**src/rtl/serial_feeder_pkg.sv**
```systemverilog
// Shared types and sizing helpers for the serial bit feeder that drives the 11011 detector.
package serial_feeder_pkg;

    localparam int unsigned DATA_W_DEF  = 8;
    localparam int unsigned CLK_DIV_DEF = 1;

    typedef logic [0:0] state_t;
    localparam state_t IDLE  = 1'b0;
    localparam state_t SHIFT = 1'b1;

    // Counter width that never collapses to zero bits for a divide-by-one prescaler.
    function automatic int unsigned clog2_min1(int unsigned v);
        return (v <= 1) ? 1 : $clog2(v);
    endfunction

    localparam int unsigned CNT_W = clog2_min1(CLK_DIV_DEF);
    localparam int unsigned IDX_W = $clog2(DATA_W_DEF);

endpackage

```
**src/rtl/serial_bit_feeder_if.sv**
```systemverilog
// Load handshake plus serial output bundle between a byte producer and the feeder.
interface serial_bit_feeder_if
    import serial_feeder_pkg::*;
#(
    parameter int unsigned DATA_W = DATA_W_DEF
);
    logic [DATA_W-1:0] load_data;
    logic              load_msb;
    logic              load_valid;
    logic              load_ready;
    logic              bit_out;
    logic              bit_valid;
    logic              busy;
    logic              byte_done;

    modport master (
        output load_data, load_msb, load_valid,
        input  load_ready, bit_out, bit_valid, busy, byte_done
    );

    modport slave (
        input  load_data, load_msb, load_valid,
        output load_ready, bit_out, bit_valid, busy, byte_done
    );
endinterface

```
**src/rtl/bit_period_prescaler.sv**
```systemverilog
// Counts clocks within one bit period; tick marks the last cycle, period_start the first.
module bit_period_prescaler
    import serial_feeder_pkg::*;
#(
    parameter int unsigned CLK_DIV = CLK_DIV_DEF
) (
    input  logic clk,
    input  logic rst_n,
    input  logic clear,
    input  logic enable,
    output logic tick,
    output logic period_start
);
    localparam int unsigned W_CNT = clog2_min1(CLK_DIV);
    localparam logic [W_CNT-1:0] CNT_LAST = W_CNT'(CLK_DIV - 1);

    logic [W_CNT-1:0] cnt_q;

    assign tick         = enable && (cnt_q == CNT_LAST);
    assign period_start = (cnt_q == '0);

    always_ff @(posedge clk or negedge rst_n) begin
        if (!rst_n) begin
            cnt_q <= '0;
        end else if (clear) begin
            cnt_q <= '0;
        end else if (enable) begin
            cnt_q <= tick ? '0 : cnt_q + 1'b1;
        end
    end
endmodule

```
**src/rtl/serial_bit_feeder.sv**
```systemverilog
// Serialises loaded words onto bit_out; a one-entry hold buffer keeps back-to-back words gapless.
module serial_bit_feeder
    import serial_feeder_pkg::*;
#(
    parameter int unsigned DATA_W  = DATA_W_DEF,
    parameter int unsigned CLK_DIV = CLK_DIV_DEF
) (
    input  logic clk,
    input  logic rst_n,
    input  logic ena,
    serial_bit_feeder_if.slave bus
);
    localparam int unsigned W_IDX = $clog2(DATA_W);
    localparam logic [W_IDX-1:0] IDX_LAST = W_IDX'(DATA_W - 1);

    state_t            state_q, state_d;
    logic [DATA_W-1:0] shreg_q, shreg_d;
    logic              msb_q, msb_d;
    logic [W_IDX-1:0]  idx_q, idx_d;
    logic [DATA_W-1:0] hold_q, hold_d;
    logic              hold_msb_q, hold_msb_d;
    logic              hold_full_q, hold_full_d;

    logic accept;
    logic run;
    logic start;
    logic tick;
    logic period_start;
    logic last_bit;

    assign bus.load_ready = ena && !hold_full_q;
    assign accept         = bus.load_valid && bus.load_ready;
    assign run            = ena && (state_q == SHIFT);
    assign last_bit       = tick && (idx_q == IDX_LAST);

    bit_period_prescaler #(
        .CLK_DIV (CLK_DIV)
    ) u_prescaler (
        .clk          (clk),
        .rst_n        (rst_n),
        .clear        (start),
        .enable       (run),
        .tick         (tick),
        .period_start (period_start)
    );

    always_comb begin
        state_d     = state_q;
        shreg_d     = shreg_q;
        msb_d       = msb_q;
        idx_d       = idx_q;
        hold_d      = hold_q;
        hold_msb_d  = hold_msb_q;
        hold_full_d = hold_full_q;
        start       = 1'b0;

        if (ena) begin
            if (state_q == IDLE) begin
                // An idle feeder bypasses the hold buffer so the first bit appears next cycle.
                if (accept) begin
                    shreg_d = bus.load_data;
                    msb_d   = bus.load_msb;
                    idx_d   = '0;
                    state_d = SHIFT;
                    start   = 1'b1;
                end
            end else if (last_bit) begin
                idx_d = '0;
                if (hold_full_q) begin
                    shreg_d     = hold_q;
                    msb_d       = hold_msb_q;
                    hold_full_d = 1'b0;
                    start       = 1'b1;
                end else if (accept) begin
                    shreg_d = bus.load_data;
                    msb_d   = bus.load_msb;
                    start   = 1'b1;
                end else begin
                    shreg_d = '0;
                    state_d = IDLE;
                end
            end else begin
                if (tick) begin
                    shreg_d = msb_q ? (shreg_q << 1) : (shreg_q >> 1);
                    idx_d   = idx_q + 1'b1;
                end
                if (accept) begin
                    hold_d      = bus.load_data;
                    hold_msb_d  = bus.load_msb;
                    hold_full_d = 1'b1;
                end
            end
        end
    end

    always_ff @(posedge clk or negedge rst_n) begin
        if (!rst_n) begin
            state_q     <= IDLE;
            shreg_q     <= '0;
            msb_q       <= 1'b0;
            idx_q       <= '0;
            hold_q      <= '0;
            hold_msb_q  <= 1'b0;
            hold_full_q <= 1'b0;
        end else begin
            state_q     <= state_d;
            shreg_q     <= shreg_d;
            msb_q       <= msb_d;
            idx_q       <= idx_d;
            hold_q      <= hold_d;
            hold_msb_q  <= hold_msb_d;
            hold_full_q <= hold_full_d;
        end
    end

    // The outgoing bit always sits at the end of the shift register facing the chosen order.
    assign bus.bit_out   = (state_q == SHIFT) && (msb_q ? shreg_q[DATA_W-1] : shreg_q[0]);
    assign bus.bit_valid = run && period_start;
    assign bus.busy      = (state_q == SHIFT);
    assign bus.byte_done = last_bit;
endmodule

```
**src/flat_wrapper.sv**
```systemverilog
// flat-port wrapper written by rule: the top's interface ports become plain ports
module serial_bit_feeder_flat import serial_feeder_pkg::*;
#(
    parameter int unsigned DATA_W  = DATA_W_DEF,
    parameter int unsigned CLK_DIV = CLK_DIV_DEF
)
  (clk, rst_n, ena, bus_load_data, bus_load_msb, bus_load_valid, bus_load_ready, bus_bit_out, bus_bit_valid, bus_busy, bus_byte_done);
  serial_bit_feeder_if #(.DATA_W(DATA_W)) bus_i ();
  input  logic clk;
  input  logic rst_n;
  input  logic ena;
  input wire logic [$bits(bus_i.load_data)-1:0] bus_load_data;
  input wire logic [$bits(bus_i.load_msb)-1:0] bus_load_msb;
  input wire logic [$bits(bus_i.load_valid)-1:0] bus_load_valid;
  output wire logic [$bits(bus_i.load_ready)-1:0] bus_load_ready;
  output wire logic [$bits(bus_i.bit_out)-1:0] bus_bit_out;
  output wire logic [$bits(bus_i.bit_valid)-1:0] bus_bit_valid;
  output wire logic [$bits(bus_i.busy)-1:0] bus_busy;
  output wire logic [$bits(bus_i.byte_done)-1:0] bus_byte_done;
  assign bus_i.load_data = bus_load_data;
  assign bus_i.load_msb = bus_load_msb;
  assign bus_i.load_valid = bus_load_valid;
  assign bus_load_ready = bus_i.load_ready;
  assign bus_bit_out = bus_i.bit_out;
  assign bus_bit_valid = bus_i.bit_valid;
  assign bus_busy = bus_i.busy;
  assign bus_byte_done = bus_i.byte_done;
  serial_bit_feeder #(.DATA_W(DATA_W), .CLK_DIV(CLK_DIV)) u_core (.clk(clk), .rst_n(rst_n), .ena(ena), .bus(bus_i));
endmodule
```
**config.mk**
```make
export PLATFORM = ihp-sg13g2
export DESIGN_NAME = serial_bit_feeder_flat
export DESIGN_NICKNAME = d
export VERILOG_FILES = /design/src/rtl/serial_feeder_pkg.sv /design/src/rtl/serial_bit_feeder_if.sv /design/src/rtl/bit_period_prescaler.sv /design/src/rtl/serial_bit_feeder.sv /design/src/flat_wrapper.sv
export SDC_FILE = /design/constraint.sdc
export NUM_CORES = 1
export LEC_CHECK = 0
export BUFFER_PORTS_ARGS = -buffer_cell sg13g2_buf_4
export CORE_AREA = 24 24 87 90
export CTS_CLUSTER_DIAMETER = 80
export DETAILED_ROUTE_END_ITERATION = 16
export DIE_AREA = 0 0 111 114
export HOLD_SLACK_MARGIN = 0.05
export PLACE_DENSITY = 0.82
export SLEW_MARGIN = 20
export SYNTH_ARGS = -nofsm -noshare
export SYNTH_HDL_FRONTEND = slang
export SYNTH_SLANG_ARGS = --single-unit
```
**constraint.sdc**
```tcl
create_clock -name clk -period 2.2 [get_ports clk]
set_clock_uncertainty 0.2 [all_clocks]
set_input_delay 0.22 -clock clk [delete_from_list [all_inputs] [get_ports clk]]
set_output_delay 0.22 -clock clk [all_outputs]
set_load 0.05 [all_outputs]
```
* Word level (Yosys, flattened, before mapping)
Cells that the tools add are included.
Storage, ports and cells: register bits 24, bits in latches 0, bits in writable memories 0, memory bits (read-only) 0, input port bits 13, output and inout bits 5, word-level logic and storage cells 57, memories 0
Cells by class: add/sub/neg operators 2, $mul 0, div/mod/pow operators 0, $lt $le $gt $ge 0, equality and inequality tests 3, shift operators 0, multiplexer cells 28, bitwise gates (word level) 2, reduce and logical (&&, ||, !) cells 14
Operators by type and width (count):
- 8-bit two-way mux | 7
- 1-bit two-way mux | 17
- 3-bit two-way mux | 4
- 1-bit logical AND | 6
- 3-bit AND reduction | 2
- 2-bit nonzero test | 3
- 4-bit AND reduction | 1
- 3-bit by 1-bit adder with 3-bit output (second input constant) | 1
- 3-bit == test (second input constant) | 1
- 3-bit != test (second input constant) | 1
- 2-bit != test (second input constant) | 1
- 1-bit NOT | 2
- 2-bit AND reduction | 1
- 1-bit adder (second input constant) | 1
- 1-bit logical NOT | 1

* Depth between registers and ports, before layout
Gate-level depths: netlist (run 1).
word-level depth 9, depth in mapped cells 6, depth with buffers taken out 4

* By module
A second synthesis (run 1) with hierarchy kept.
Unflattened totals: cells, all modules 146, area, all modules 2438.2 um^2
Modules (own cells, without submodules):
- serial_bit_feeder | times used 1, cells an instance 142, area an instance 2352.9 um^2, seq. area each 1126.7 um^2
- bit_period_prescaler | times used 1, cells an instance 4, area an instance 85.3 um^2, seq. area each 49.0 um^2

* Least setup slack after synthesis (run 1)
Ideal clock, no wire load.
path type reg-to-reg, from register u_core.state_q (netlist: u_core.bus.busy), to register u_core.state_q (netlist: u_core.bus.busy), library setup time 0.120 ns, arrival time 1.414 ns, required time 1.880 ns, slack 0.465 ns, stages on the path, launching flop included 6, buffers on the path 1, clock period less this slack 1.735 ns, cell sequence dfrbpq_1 > buf_2 > nand2_1 > nor3_1 > a21oi_1 > a21o_1
Between the ends: cells in the longest elaborated chain, start to end 5
Ends and longest elaborated chain:
- from (decl) | RTL line serial_bit_feeder.sv:16 | state_t state_q, state_d;
- from (signal assigned) | RTL line serial_bit_feeder.sv:106 | state_q <= state_d;
- 1-bit logical AND | RTL line serial_bit_feeder.sv:33 | assign run = ena && (state_q == SHIFT);
- 1-bit logical AND | RTL line bit_period_prescaler.sv:19 | assign tick = enable && (cnt_q == CNT_LAST);
- 1-bit logical AND | RTL line serial_bit_feeder.sv:34 | assign last_bit = tick && (idx_q == IDX_LAST);
- named net bus_byte_done | RTL line flat_wrapper.sv:19 | output wire logic [$bits(bus_i.byte_done)-1:0] bus_byte_done;
- 1-bit two-way mux | RTL line serial_bit_feeder.sv:67 | end else if (last_bit) begin
- 1-bit two-way mux | RTL line serial_bit_feeder.sv:58 | if (state_q == IDLE) begin
The timed path passes the listed nets, and every way through them passes these cells. A chain may end at the register's enable or synchronous reset.

* Worst setup path after layout (run 1)
from input port bus_load_valid, to register u_core.hold_q[4]
Between the ends: cells in the longest elaborated chain, start to end 2
Ends and longest elaborated chain:
- from (decl) | RTL line flat_wrapper.sv:14 | input wire logic [$bits(bus_i.load_valid)-1:0] bus_load_valid;
- 1-bit logical AND | RTL line serial_bit_feeder.sv:32 | assign accept = bus.load_valid && bus.load_ready;
- 4-bit AND reduction (no line)
- to (signal assigned) | RTL line serial_bit_feeder.sv:110 | hold_q <= hold_d;
- to (decl) | RTL line serial_bit_feeder.sv:20 | logic [DATA_W-1:0] hold_q, hold_d;
No other way between the ends.

==> flow_summary.yaml, run 1 <==
outcome:
  status: "completed"
critical_path:
  r2r-start: "u_core.idx_q[0]"
  cp.required_ns: 2.09
  critPathLaunch: "bus_load_valid"
  path_max_fanout: 8
  end_kind: "flip-flop"
  crit_type: "in -> reg"
  worstPathArrival_ns: 1.45
  critPathLaunchType: "primary input"
floorplanning:
  tap_cells: 0
  die_width_um: 111
  chipHeight_um: 114
  ios: 18
  rows: 16
  initial_core_util_pct: 59.4
  coreArea_mm2: 0.00380
  dieArea_mm2: 0.0127
clock_tree:
  cts_max_level: 2
  clkSinkCount: 24
  clockBufferDepth: 2
  insertion_delay_ns: 0.21
  tritoncts: "done"
  clk_pin_slew_ns: 0.06
  cts-root-buf: "buf_2"
  numCtsBuffers: 5
  cts_setup_buffers: 0
global_route:
  antenna_found_initial: 0
  grt_pass1_wl_mm: 6.77
  grtUsageTotal_pct: 4.86
  grt_max_degree: 9
  grt_pass1_vias: 1093
  overflow: 0
drt:
  viasPerCell: 6.70
  wl_mm: 4.17
  routed-wl-metal3_mm: 1.82
  wire_per_inst_um: 25.9
  vias: 1079
  ant_nets: 0
  drc: 0
  dr.pass1.iters: 4
  route.metal4.wl_um: 126
  wl_metal2_mm: 2.20
  drtIter0Drc: 110
yosys:
  yosysSeqAreaShare_pct: 52.1
  synthXorXnorAreaFrac_pct: 0
  ys_ff_latch: 24
  synth.net_count: 139
  synth-compound-area-share_pct: 7.22
  yosys_warnings: 1
  synthCells: 126
  ys_types: 23
  synthMuxAreaShare_pct: 12.9
  syn_avg_cell_area_um2: 17.9
  synth_comb_area_leader: "simple AND/OR/NAND/NOR gates"
  synthSimpleGateAreaFrac_pct: 23.4
  synth_ff_type: "dfrbpq_1"
  syn-cell-area_mm2: 0.00226
finish:
  fin_nets: 176
  finish.utilization_pct: 71.8
  drive_gt1_share_pct: 14.3
  fillers: 171
  antennaDiodeCount: 0
  final_common_cell: "dfrbpq_1"
  final_cell_mix: "dfrbpq_1 (24), buf_4 (17), nand2_1 (16), mux2_1 (16), nand3_1 (13)"
  area_growth_pct: 20.8
placed_design:
  post-dp-hpwl_mm: 3.07
  gp_congestion: 0.472
  io_buffers: 17
timing:
  slew_headroom_pct: 86.4
  worst-slew-pin-transition_ns: 0.341
  min_period_ns: 1.56
  setup_tns_ns: 0
  finalSetupViolCount: 0
  timing.fmax_ghz: 0.642
  fin_crit_sh_pct: 70.8
  hold_violations: 0
  drv_fanout: 0
  rsz0062_at_grt: "false"
  slew_viol_final: 0
power:
  power.density_mw_per_mm2: 550
  leakagePower_nw: 87.0
  vdd_drop_max_uv: 4450
hold_path:
  hold_path.class: "in -> reg"
  min_from: "ena"
job:
  maxCapViolCount: 0
-- worst max-delay path: stages --
cell           delay [ns]
dlygate4sd3_1        0.35
buf_4                0.09
nor2b_1              0.16
and3_1               0.19
buf_1                0.22
mux2_1               0.21
-- power breakdown --
part           switching [W]  total, W  internal [W]
logic               0.000220  0.000443      0.000223
clock network      0.0000888  0.000134     0.0000456
registers          0.0000899  0.000923      0.000833
-- final timing paths --
check	slack, ns	endpoint	cells past startpoint
setup / recovery	0.64	u_core.hold_q[4]	6
hold / removal	0.08	u_core.u_prescaler.cnt_q	3
setup reg to reg	0.76	u_core.shreg_q[7]	5
hold reg to reg	0.12	u_core.shreg_q[2]	2
max in group asynchronous	0.98	u_core.u_prescaler.cnt_q	4
min in group asynchronous	0.38	u_core.hold_q[5]	2
-- what timing repair did --
| item | 4_1_cts | 5_1_grt |
|---|---|---|
| hold endpoints to repair | 22 | 0 |
| hold buffers | 11 | 0 |
| setup endpoints to repair | 0 | 0 |
| gates resized for setup | 0 | 0 |
-- per-stage QoR --
stage	worst slack [ns]	hold slack (ns)	cell area, um2	power, W	cells
floorplan	0.465	0.0859	2260	0.00124	126
global placement	0.827	0.102	2500	0.00134	145
global route	0.520	0.0800	2730	0.00157	161
detailed placement	0.799	0.108	2500	0.00136	145
CTS	0.644	0.0732	2730	0.00149	161
finish	0.643	0.0750	2730	0.00150	161
-- layer usage --
layer   share of wire [%]  GRT usage (%)  vias up
Metal1                  -              -      545
Metal2                 53           12.6      490
Metal3                 44           7.45       40
Metal4                3.0          0.116        4
Metal5               0.43              0        -
-- flip-flops by register name (all words and copies together), names as in the netlist --
name	flops
u_core.hold_full_q	1
u_core.bus.busy	1
u_core.hold_msb_q	1
u_core.shreg_q	8
u_core.msb_q	1
u_core.u_prescaler.cnt_q	1
u_core.hold_q	8
u_core.idx_q	3
-- cells in the mapped netlist, types with 3 or more instances --
cell type	instances	share of area, %
o21ai_1	3	1.2
nand4_1	10	4.8
buf_1	5	1.6
inv_1	5	1.2
a22oi_1	8	3.8
mux2_1	16	13
nand3_1	13	5.2
nor2b_1	5	2.0
dfrbpq_1	24	52
a21oi_1	4	1.6
nand3b_1	3	1.7
nand2_1	16	5.1
-- logic make-up (layout without fill, tap and decap cells) --
| kind of cell | count (synthesis) | count (layout) |
|---|---|---|
| AND/OR/NAND/NOR | 57 | 57 |
| buffers and inverters | 13 | 48 |
| multiplexers | 16 | 16 |
| AO/OA/AOI/OAI | 16 | 16 |
| flip-flops | 24 | 24 |
-- layout make-up --
class | instances | area [um2] | share of cell area [%]
sequential | 24 | 1180 | 43.1
multi-input combinational | 89 | 982 | 36.0
timing repair buffer | 38 | 499 | 18.3
clock buffer | 5 | 45.4 | 1.66
inverter | 5 | 27.2 | 0.997
No activity file was read; power rests on OpenSTA's default activity.
==> run 2: changes to the inputs <==
--- a/config.mk
+++ b/config.mk
@@ -5,13 +5,14 @@
 export SDC_FILE = /design/constraint.sdc
 export NUM_CORES = 1
 export LEC_CHECK = 0
+export ABC_AREA = 1
 export BUFFER_PORTS_ARGS = -buffer_cell sg13g2_buf_4
-export CORE_AREA = 24 24 87 90
+export CORE_MARGIN = 24
+export CORE_UTILIZATION = 57
 export CTS_CLUSTER_DIAMETER = 80
 export DETAILED_ROUTE_END_ITERATION = 16
-export DIE_AREA = 0 0 111 114
 export HOLD_SLACK_MARGIN = 0.05
-export PLACE_DENSITY = 0.82
+export PLACE_DENSITY = 0.8
 export SLEW_MARGIN = 20
 export SYNTH_ARGS = -nofsm -noshare
 export SYNTH_HDL_FRONTEND = slang
==> constraint.sdc (replaced) <==
create_clock -name clk -period 1.6 [get_ports clk]
set_clock_uncertainty 0.2 [all_clocks]
set_input_delay 0.16 -clock clk [delete_from_list [all_inputs] [get_ports clk]]
set_output_delay 0.16 -clock clk [all_outputs]
set_load 0.05 [all_outputs]
==> flow_summary.yaml, run 2 <==
timing:
  slew_headroom_pct: 84.9
  min_period_ns: 1.50
  hold_violations: 0
  setup_ws_ns: 0.101
  worst-slew-pin-transition_ns: 0.378
  fin_crit_sh_pct: 93.7
  slew_viol_final: 0
  drv_fanout: 0
  finalSetupViolCount: 0
  rsz0062_at_grt: "false"
  timing.fmax_ghz: 0.667
  setup_tns_ns: 0
floorplanning:
  coreArea_mm2: 0.00395
  dieArea_mm2: 0.0129
  chipHeight_um: 113
  tap_cells: 0
  ios: 18
  die_width_um: 113
  initial_core_util_pct: 61.7
  rows: 16
yosys:
  yosysMostFrequentCell: "nand2_1"
  synth_ff_type: "dfrbpq_1"
  synth_top_area_share_pct: 48.3
  syn-cell-area_mm2: 0.00244
  synth_common_cells: "nand2_1 (27), nand3_1 (26), dfrbpq_1 (24)"
  yosysSeqAreaShare_pct: 48.3
  synth_area_leader_cell: "dfrbpq_1"
  synthCells: 161
  ys_ff_latch: 24
  ys_types: 18
  syn_avg_cell_area_um2: 15.1
  synth_area_leaders: "dfrbpq_1 (48%), nand3_1 (9.7%), nand2_1 (8.0%)"
  yosys_warnings: 1
  synth.net_count: 174
drt:
  wl_mm: 4.64
  vias: 1196
  dr.pass1.iters: 4
  drc: 0
  routed-wl-metal3_mm: 1.98
  viasPerCell: 5.86
  ant_nets: 0
  wire_per_inst_um: 22.7
  route.metal4.wl_um: 108
  wl_metal2_mm: 2.55
  drtIter0Drc: 105
finish:
  final_common_cell: "nand2_1"
  fin_area_mm2: 0.00298
  finish.utilization_pct: 75.5
  largest_registers: "u_core.hold_q x8, u_core.shreg_q x8, u_core.idx_q x3"
  antennaDiodeCount: 0
  drive_gt1_share_pct: 16.2
  final_cell_mix: "nand2_1 (27), nand3_1 (26), dfrbpq_1 (24)"
  fin_nets: 219
  area_growth_pct: 22.3
  stdcell_count: 204
critical_path:
  critPathLaunchType: "primary input"
  cp.required_ns: 1.48
  rrSetupSlack_ns: 0.12
  worstPathArrival_ns: 1.38
  crit_type: "in -> reg"
  end_kind: "flip-flop"
  path_max_fanout: 8
placed_design:
  post-dp-hpwl_mm: 3.56
  io_buffers: 17
  gp_congestion: 0.461
  dp_cells: 185
  dpl_cell_area_mm2: 0.00270
  dp_slack_ns: 0.145
clock_tree:
  insertion_delay_ns: 0.20
  cts_setup_buffers: 0
  tritoncts: "done"
  clockBufferDepth: 2
  numCtsBuffers: 5
  clkSinkCount: 24
  clk_pin_slew_ns: 0.07
  cts_max_level: 2
  cts-root-buf: "buf_2"
global_route:
  grt_max_degree: 9
  antenna_found_initial: 0
  grt_pass1_wl_mm: 7.65
  overflow: 0
  grtUsageTotal_pct: 5.41
  grt_pass1_vias: 1242
outcome:
  status: "completed"
power:
  power.density_mw_per_mm2: 751
  vdd_drop_max_uv: 5380
  leakagePower_nw: 84.4
hold_path:
  hold_path.class: "in -> reg"
job:
  maxCapViolCount: 0
[run 2: layout make-up]
type,instances,area (um2)
clock buffer,5,45.4
fill,161,969
inverter,14,81.6
multi-input combinational,118,1090
sequential,24,1180
timing repair buffer,43,582
[run 2: cell families after synthesis]
kind of cell	share of synthesized area [%]
mux	5.96
compound gates	7.82
simple gates	31.1
flops	48.3
buf+inv	6.85
[run 2: path summary, 6_finish.rpt]
check / start / cells past startpoint / end
worst min-delay path: ena / 4 / u_core.idx_q[2]
max in group asynchronous: rst_n / 3 / u_core.msb_q
worst max-delay path: bus_load_valid / 8 / u_core.shreg_q[1]
min in group asynchronous: rst_n / 2 / u_core.hold_q[1]
worst min register to register: u_core.idx_q[1] / 2 / u_core.idx_q[1]
worst max register to register: u_core.hold_full_q / 7 / u_core.shreg_q[1]
[run 2: critical path: stages]
cell,delay [ns]
dlygate4sd3_1,0.35
buf_4,0.09
nand2_2,0.08
o21ai_1,0.33
buf_8,0.18
nand2_1,0.07
nor2b_1,0.06
a21oi_1,0.06
[run 2: repair_timing]
| item | CTS | global route |
|---|---|---|
| hold buffers | 14 | 0 |
| resized for setup | 0 | 1 |
| setup endpoints to repair | 0 | 1 |
| hold endpoints to repair | 23 | 0 |
[run 2: power by group]
| part | internal, W | switching [W] |
|---|---|---|
| Combinational | 0.000333 | 0.000414 |
| Clock | 0.0000627 | 0.000119 |
| Sequential | 0.00117 | 0.000134 |
| Total | 0.00157 | 0.000667 |
[run 2: per-layer routing]
metal | GRT usage [%] | part of all wire, % | vias to the layer above
Metal2 | 14.2 | 55 | 538
Metal5 | 0 | 0 | -
Metal3 | 8.15 | 43 | 20
Metal4 | 0 | 2.3 | 0
Metal1 | - | - | 638
[run 2: per-stage QoR]
stage | total power, W | hold slack [ns]
global placement | 0.00200 | 0.0861
CTS | 0.00223 | 0.0529
detailed placement | 0.00203 | 0.0909
global route | 0.00237 | 0.0521
finish | 0.00224 | 0.0629
floorplan | 0.00182 | 0.0570
==> run 3: changes to the inputs <==
--- a/config.mk
+++ b/config.mk
@@ -8,12 +8,13 @@
 export ABC_AREA = 1
 export BUFFER_PORTS_ARGS = -buffer_cell sg13g2_buf_4
 export CORE_MARGIN = 24
-export CORE_UTILIZATION = 57
+export CORE_UTILIZATION = 62
 export CTS_CLUSTER_DIAMETER = 80
 export DETAILED_ROUTE_END_ITERATION = 16
 export HOLD_SLACK_MARGIN = 0.05
-export PLACE_DENSITY = 0.8
+export PLACE_DENSITY = 0.86
 export SLEW_MARGIN = 20
 export SYNTH_ARGS = -nofsm -noshare
 export SYNTH_HDL_FRONTEND = slang
+export SYNTH_HIERARCHICAL = 1
 export SYNTH_SLANG_ARGS = --single-unit
==> constraint.sdc (replaced) <==
create_clock -name clk -period 1.75 [get_ports clk]
set_clock_uncertainty 0.2 [all_clocks]
set_input_delay 0.175 -clock clk [delete_from_list [all_inputs] [get_ports clk]]
set_output_delay 0.175 -clock clk [all_outputs]
set_load 0.05 [all_outputs]
==> flow_summary.yaml, run 3 <==
drt:
  viasPerCell: 5.86
  ant_nets: 0
  drc: 0
  wl_mm: 4.85
  dr.pass1.iters: 4
  vias: 1271
  drtIter0Drc: 150
  wire_per_inst_um: 22.3
floorplanning:
  rows: 16
  tap_cells: 0
  ios: 18
  coreArea_mm2: 0.00383
  dieArea_mm2: 0.0124
  initial_core_util_pct: 65.2
  die_width_um: 112
  chipHeight_um: 112
finish:
  largest_registers: "u_core/hold_q x8, u_core/shreg_q x8, u_core/idx_q x3"
  area_growth_pct: 21.6
  stdcell_count: 217
  antennaDiodeCount: 0
  final_common_cell: "nand2_1"
  fillers: 159
  drive_gt1_share_pct: 21.2
  fin_nets: 229
  final_cell_mix: "nand2_1 (61), dfrbpq_1 (23), buf_4 (17)"
yosys:
  synth.net_count: 185
  ys_ff_latch: 24
  synth_top_area_share_pct: 47.0
  synth_common_cells: "nand2_1 (61), dfrbpq_1 (24), nor2b_1 (15)"
  synthCells: 172
  syn_avg_cell_area_um2: 14.5
  ys_types: 19
  synth_area_leaders: "dfrbpq_1 (47%), nand2_1 (18%), mux2_2 (6.4%)"
  yosysMostFrequentCell: "nand2_1"
  yosysSeqAreaShare_pct: 47.0
  syn-cell-area_mm2: 0.00250
  synth_area_leader_cell: "dfrbpq_1"
  yosys_warnings: 5
  synth_ff_type: "dfrbpq_1"
timing:
  hold_violations: 0
  slew_viol_final: 0
  worst-slew-pin-transition_ns: 0.239
  finalSetupViolCount: 0
  fin_crit_sh_pct: 94.6
  min_period_ns: 1.66
  timing.fmax_ghz: 0.604
  drv_fanout: 0
  slew_headroom_pct: 90.5
global_route:
  antenna_found_initial: 0
  overflow: 0
  grt_pass1_wl_mm: 7.85
  grt_pass1_vias: 1282
  grtUsageTotal_pct: 5.74
  grt_max_degree: 9
job:
  maxCapViolCount: 0
critical_path:
  crit_path_frequent_cell: "nand2_1"
  cpPeakStageDelay_ns: 0.23
  worstPathArrival_ns: 1.56
  cp.required_ns: 1.65
  worstPathCellList: "nand2_1, inv_1, nor2b_2, nand2_1, nor2_2, nor2_2, nand2_1, buf_2, mux2_2"
  rrSetupSlack_ns: 0.09
  r2r-start: "u_core/bus.busy"
  path_max_fanout: 8
  crit_type: "reg -> reg"
  r2r-end: "u_core/hold_q[2]"
  rr_worst_depth: 9
  end_kind: "flip-flop"
  critPathLaunchType: "flip-flop"
  slowest_stage: "dfrbpq_2"
clock_tree:
  numCtsBuffers: 5
  clkSinkCount: 24
  clockBufferDepth: 2
  cts-root-buf: "buf_2"
  cts_max_level: 2
  insertion_delay_ns: 0.21
  tritoncts: "done"
  clk_pin_slew_ns: 0.08
outcome:
  status: "completed"
power:
  power.density_mw_per_mm2: 680
  leakagePower_nw: 73.0
  vdd_drop_max_uv: 11900
  power_w: 0.00207
placed_design:
  gp_congestion: 0.462
  post-dp-hpwl_mm: 3.54
  io_buffers: 17
  dp_cells: 194
hold_path:
  min_from: "u_core/idx_q[1]"
  hold_depth: 2
  hold_path.class: "reg -> reg"
  holdPathEnd: "u_core/idx_q[1]"
==> run 3: changes by cell type after synthesis, moves of 3 or more <==
cell / change
nand2_1: +34
mux2_2: +8
mux2_1: -8
o21ai_1: -8
nand2b_1: +4
nand3_1: -16
nor2_1: -3
==> run 3: layout make-up <==
type | count | area (um2) | area share [%]
Sequential cell | 24 | 1180 | 38.7
Clock buffer | 8 | 67.1 | 2.21
Multi-Input combinational cell | 130 | 1180 | 38.8
Inverter | 15 | 90.7 | 2.98
Timing Repair Buffer | 40 | 526 | 17.3
==> run 3: what timing repair did <==
action / in CTS / in global routing
setup buffers: 0 / 3
setup endpoints to repair: 0 / 17
hold endpoints to repair: 23 / 0
resized for setup: 0 / 1
hold buffers: 12 / 0
==> run 3: kinds of logic (layout without fill, tap and decap cells) <==
kind of cell / Yosys count / after routing / share of synthesized area (%)
muxes: 8 / 8 / 6.39
AOI/OAI and AO/OA: 13 / 13 / 4.86
buffers and inverters: 18 / 63 / 5.81
and+or+nand+nor: 109 / 109 / 35.9
DFF: 24 / 24 / 47.0
==> run 3: per-layer routing <==
layer / vias up / routed length (um) / global-route usage [%]
Metal5: - / 12 / 0
Metal2: 556 / 2490 / 14.5
Metal4: 4 / 238 / 0.269
Metal3: 62 / 2100 / 8.88
Metal1: 649 / - / -
==> run 3: how the worst max path moves through the flow <==
stage | startpoint | to | slack [ns] | depth (start not counted)
2_1_floorplan | u_core/bus.busy | u_core/hold_q[0] | 0.03 | 9
3_3_place_gp | ena | u_core/shreg_q[4] | 0.23 | 13
3_5_place_dp | u_core/bus.busy | u_core/hold_q[2] | 0.14 | 9
4_1_cts | u_core/bus.busy | bus_byte_done | 0.07 | 7
5_1_grt | u_core/bus.busy | u_core/shreg_q[6] | -0.009 | 12
6_report | u_core/bus.busy | u_core/hold_q[2] | 0.09 | 9
==> run 3: report_power, final <==
part           internal, W  switching, W
registers          0.00104     0.0000977
logic             0.000360      0.000372
clock network    0.0000764      0.000120
total              0.00148      0.000590
==> run 3: metrics by stage <==
step           utilization, %  worst slack, ns  hold slack, ns  cell area [um2]  TNS [ns]
6_report                 79.4           0.0937           0.104             3040         0
3_5_place_dp             71.9            0.135          0.0853             2750         0
4_1_cts                  78.7           0.0684          0.0901             3020         0
2_1_floorplan               -           0.0318          0.0614             2500         0
3_3_place_gp             71.9            0.226          0.0803             2750         0
5_1_grt                  79.4         -0.00929          0.0954             3040  -0.00929
==> run 3: critical path: cells and delay by family (launching register included) <==
| family | cells | cell delay [ns] |
|---|---|---|
| buffers and inverters | 2 | 0.29 |
| DFF | 1 | 0.23 |
| muxes | 1 | 0.21 |
| and+or+nand+nor | 6 | 0.61 |
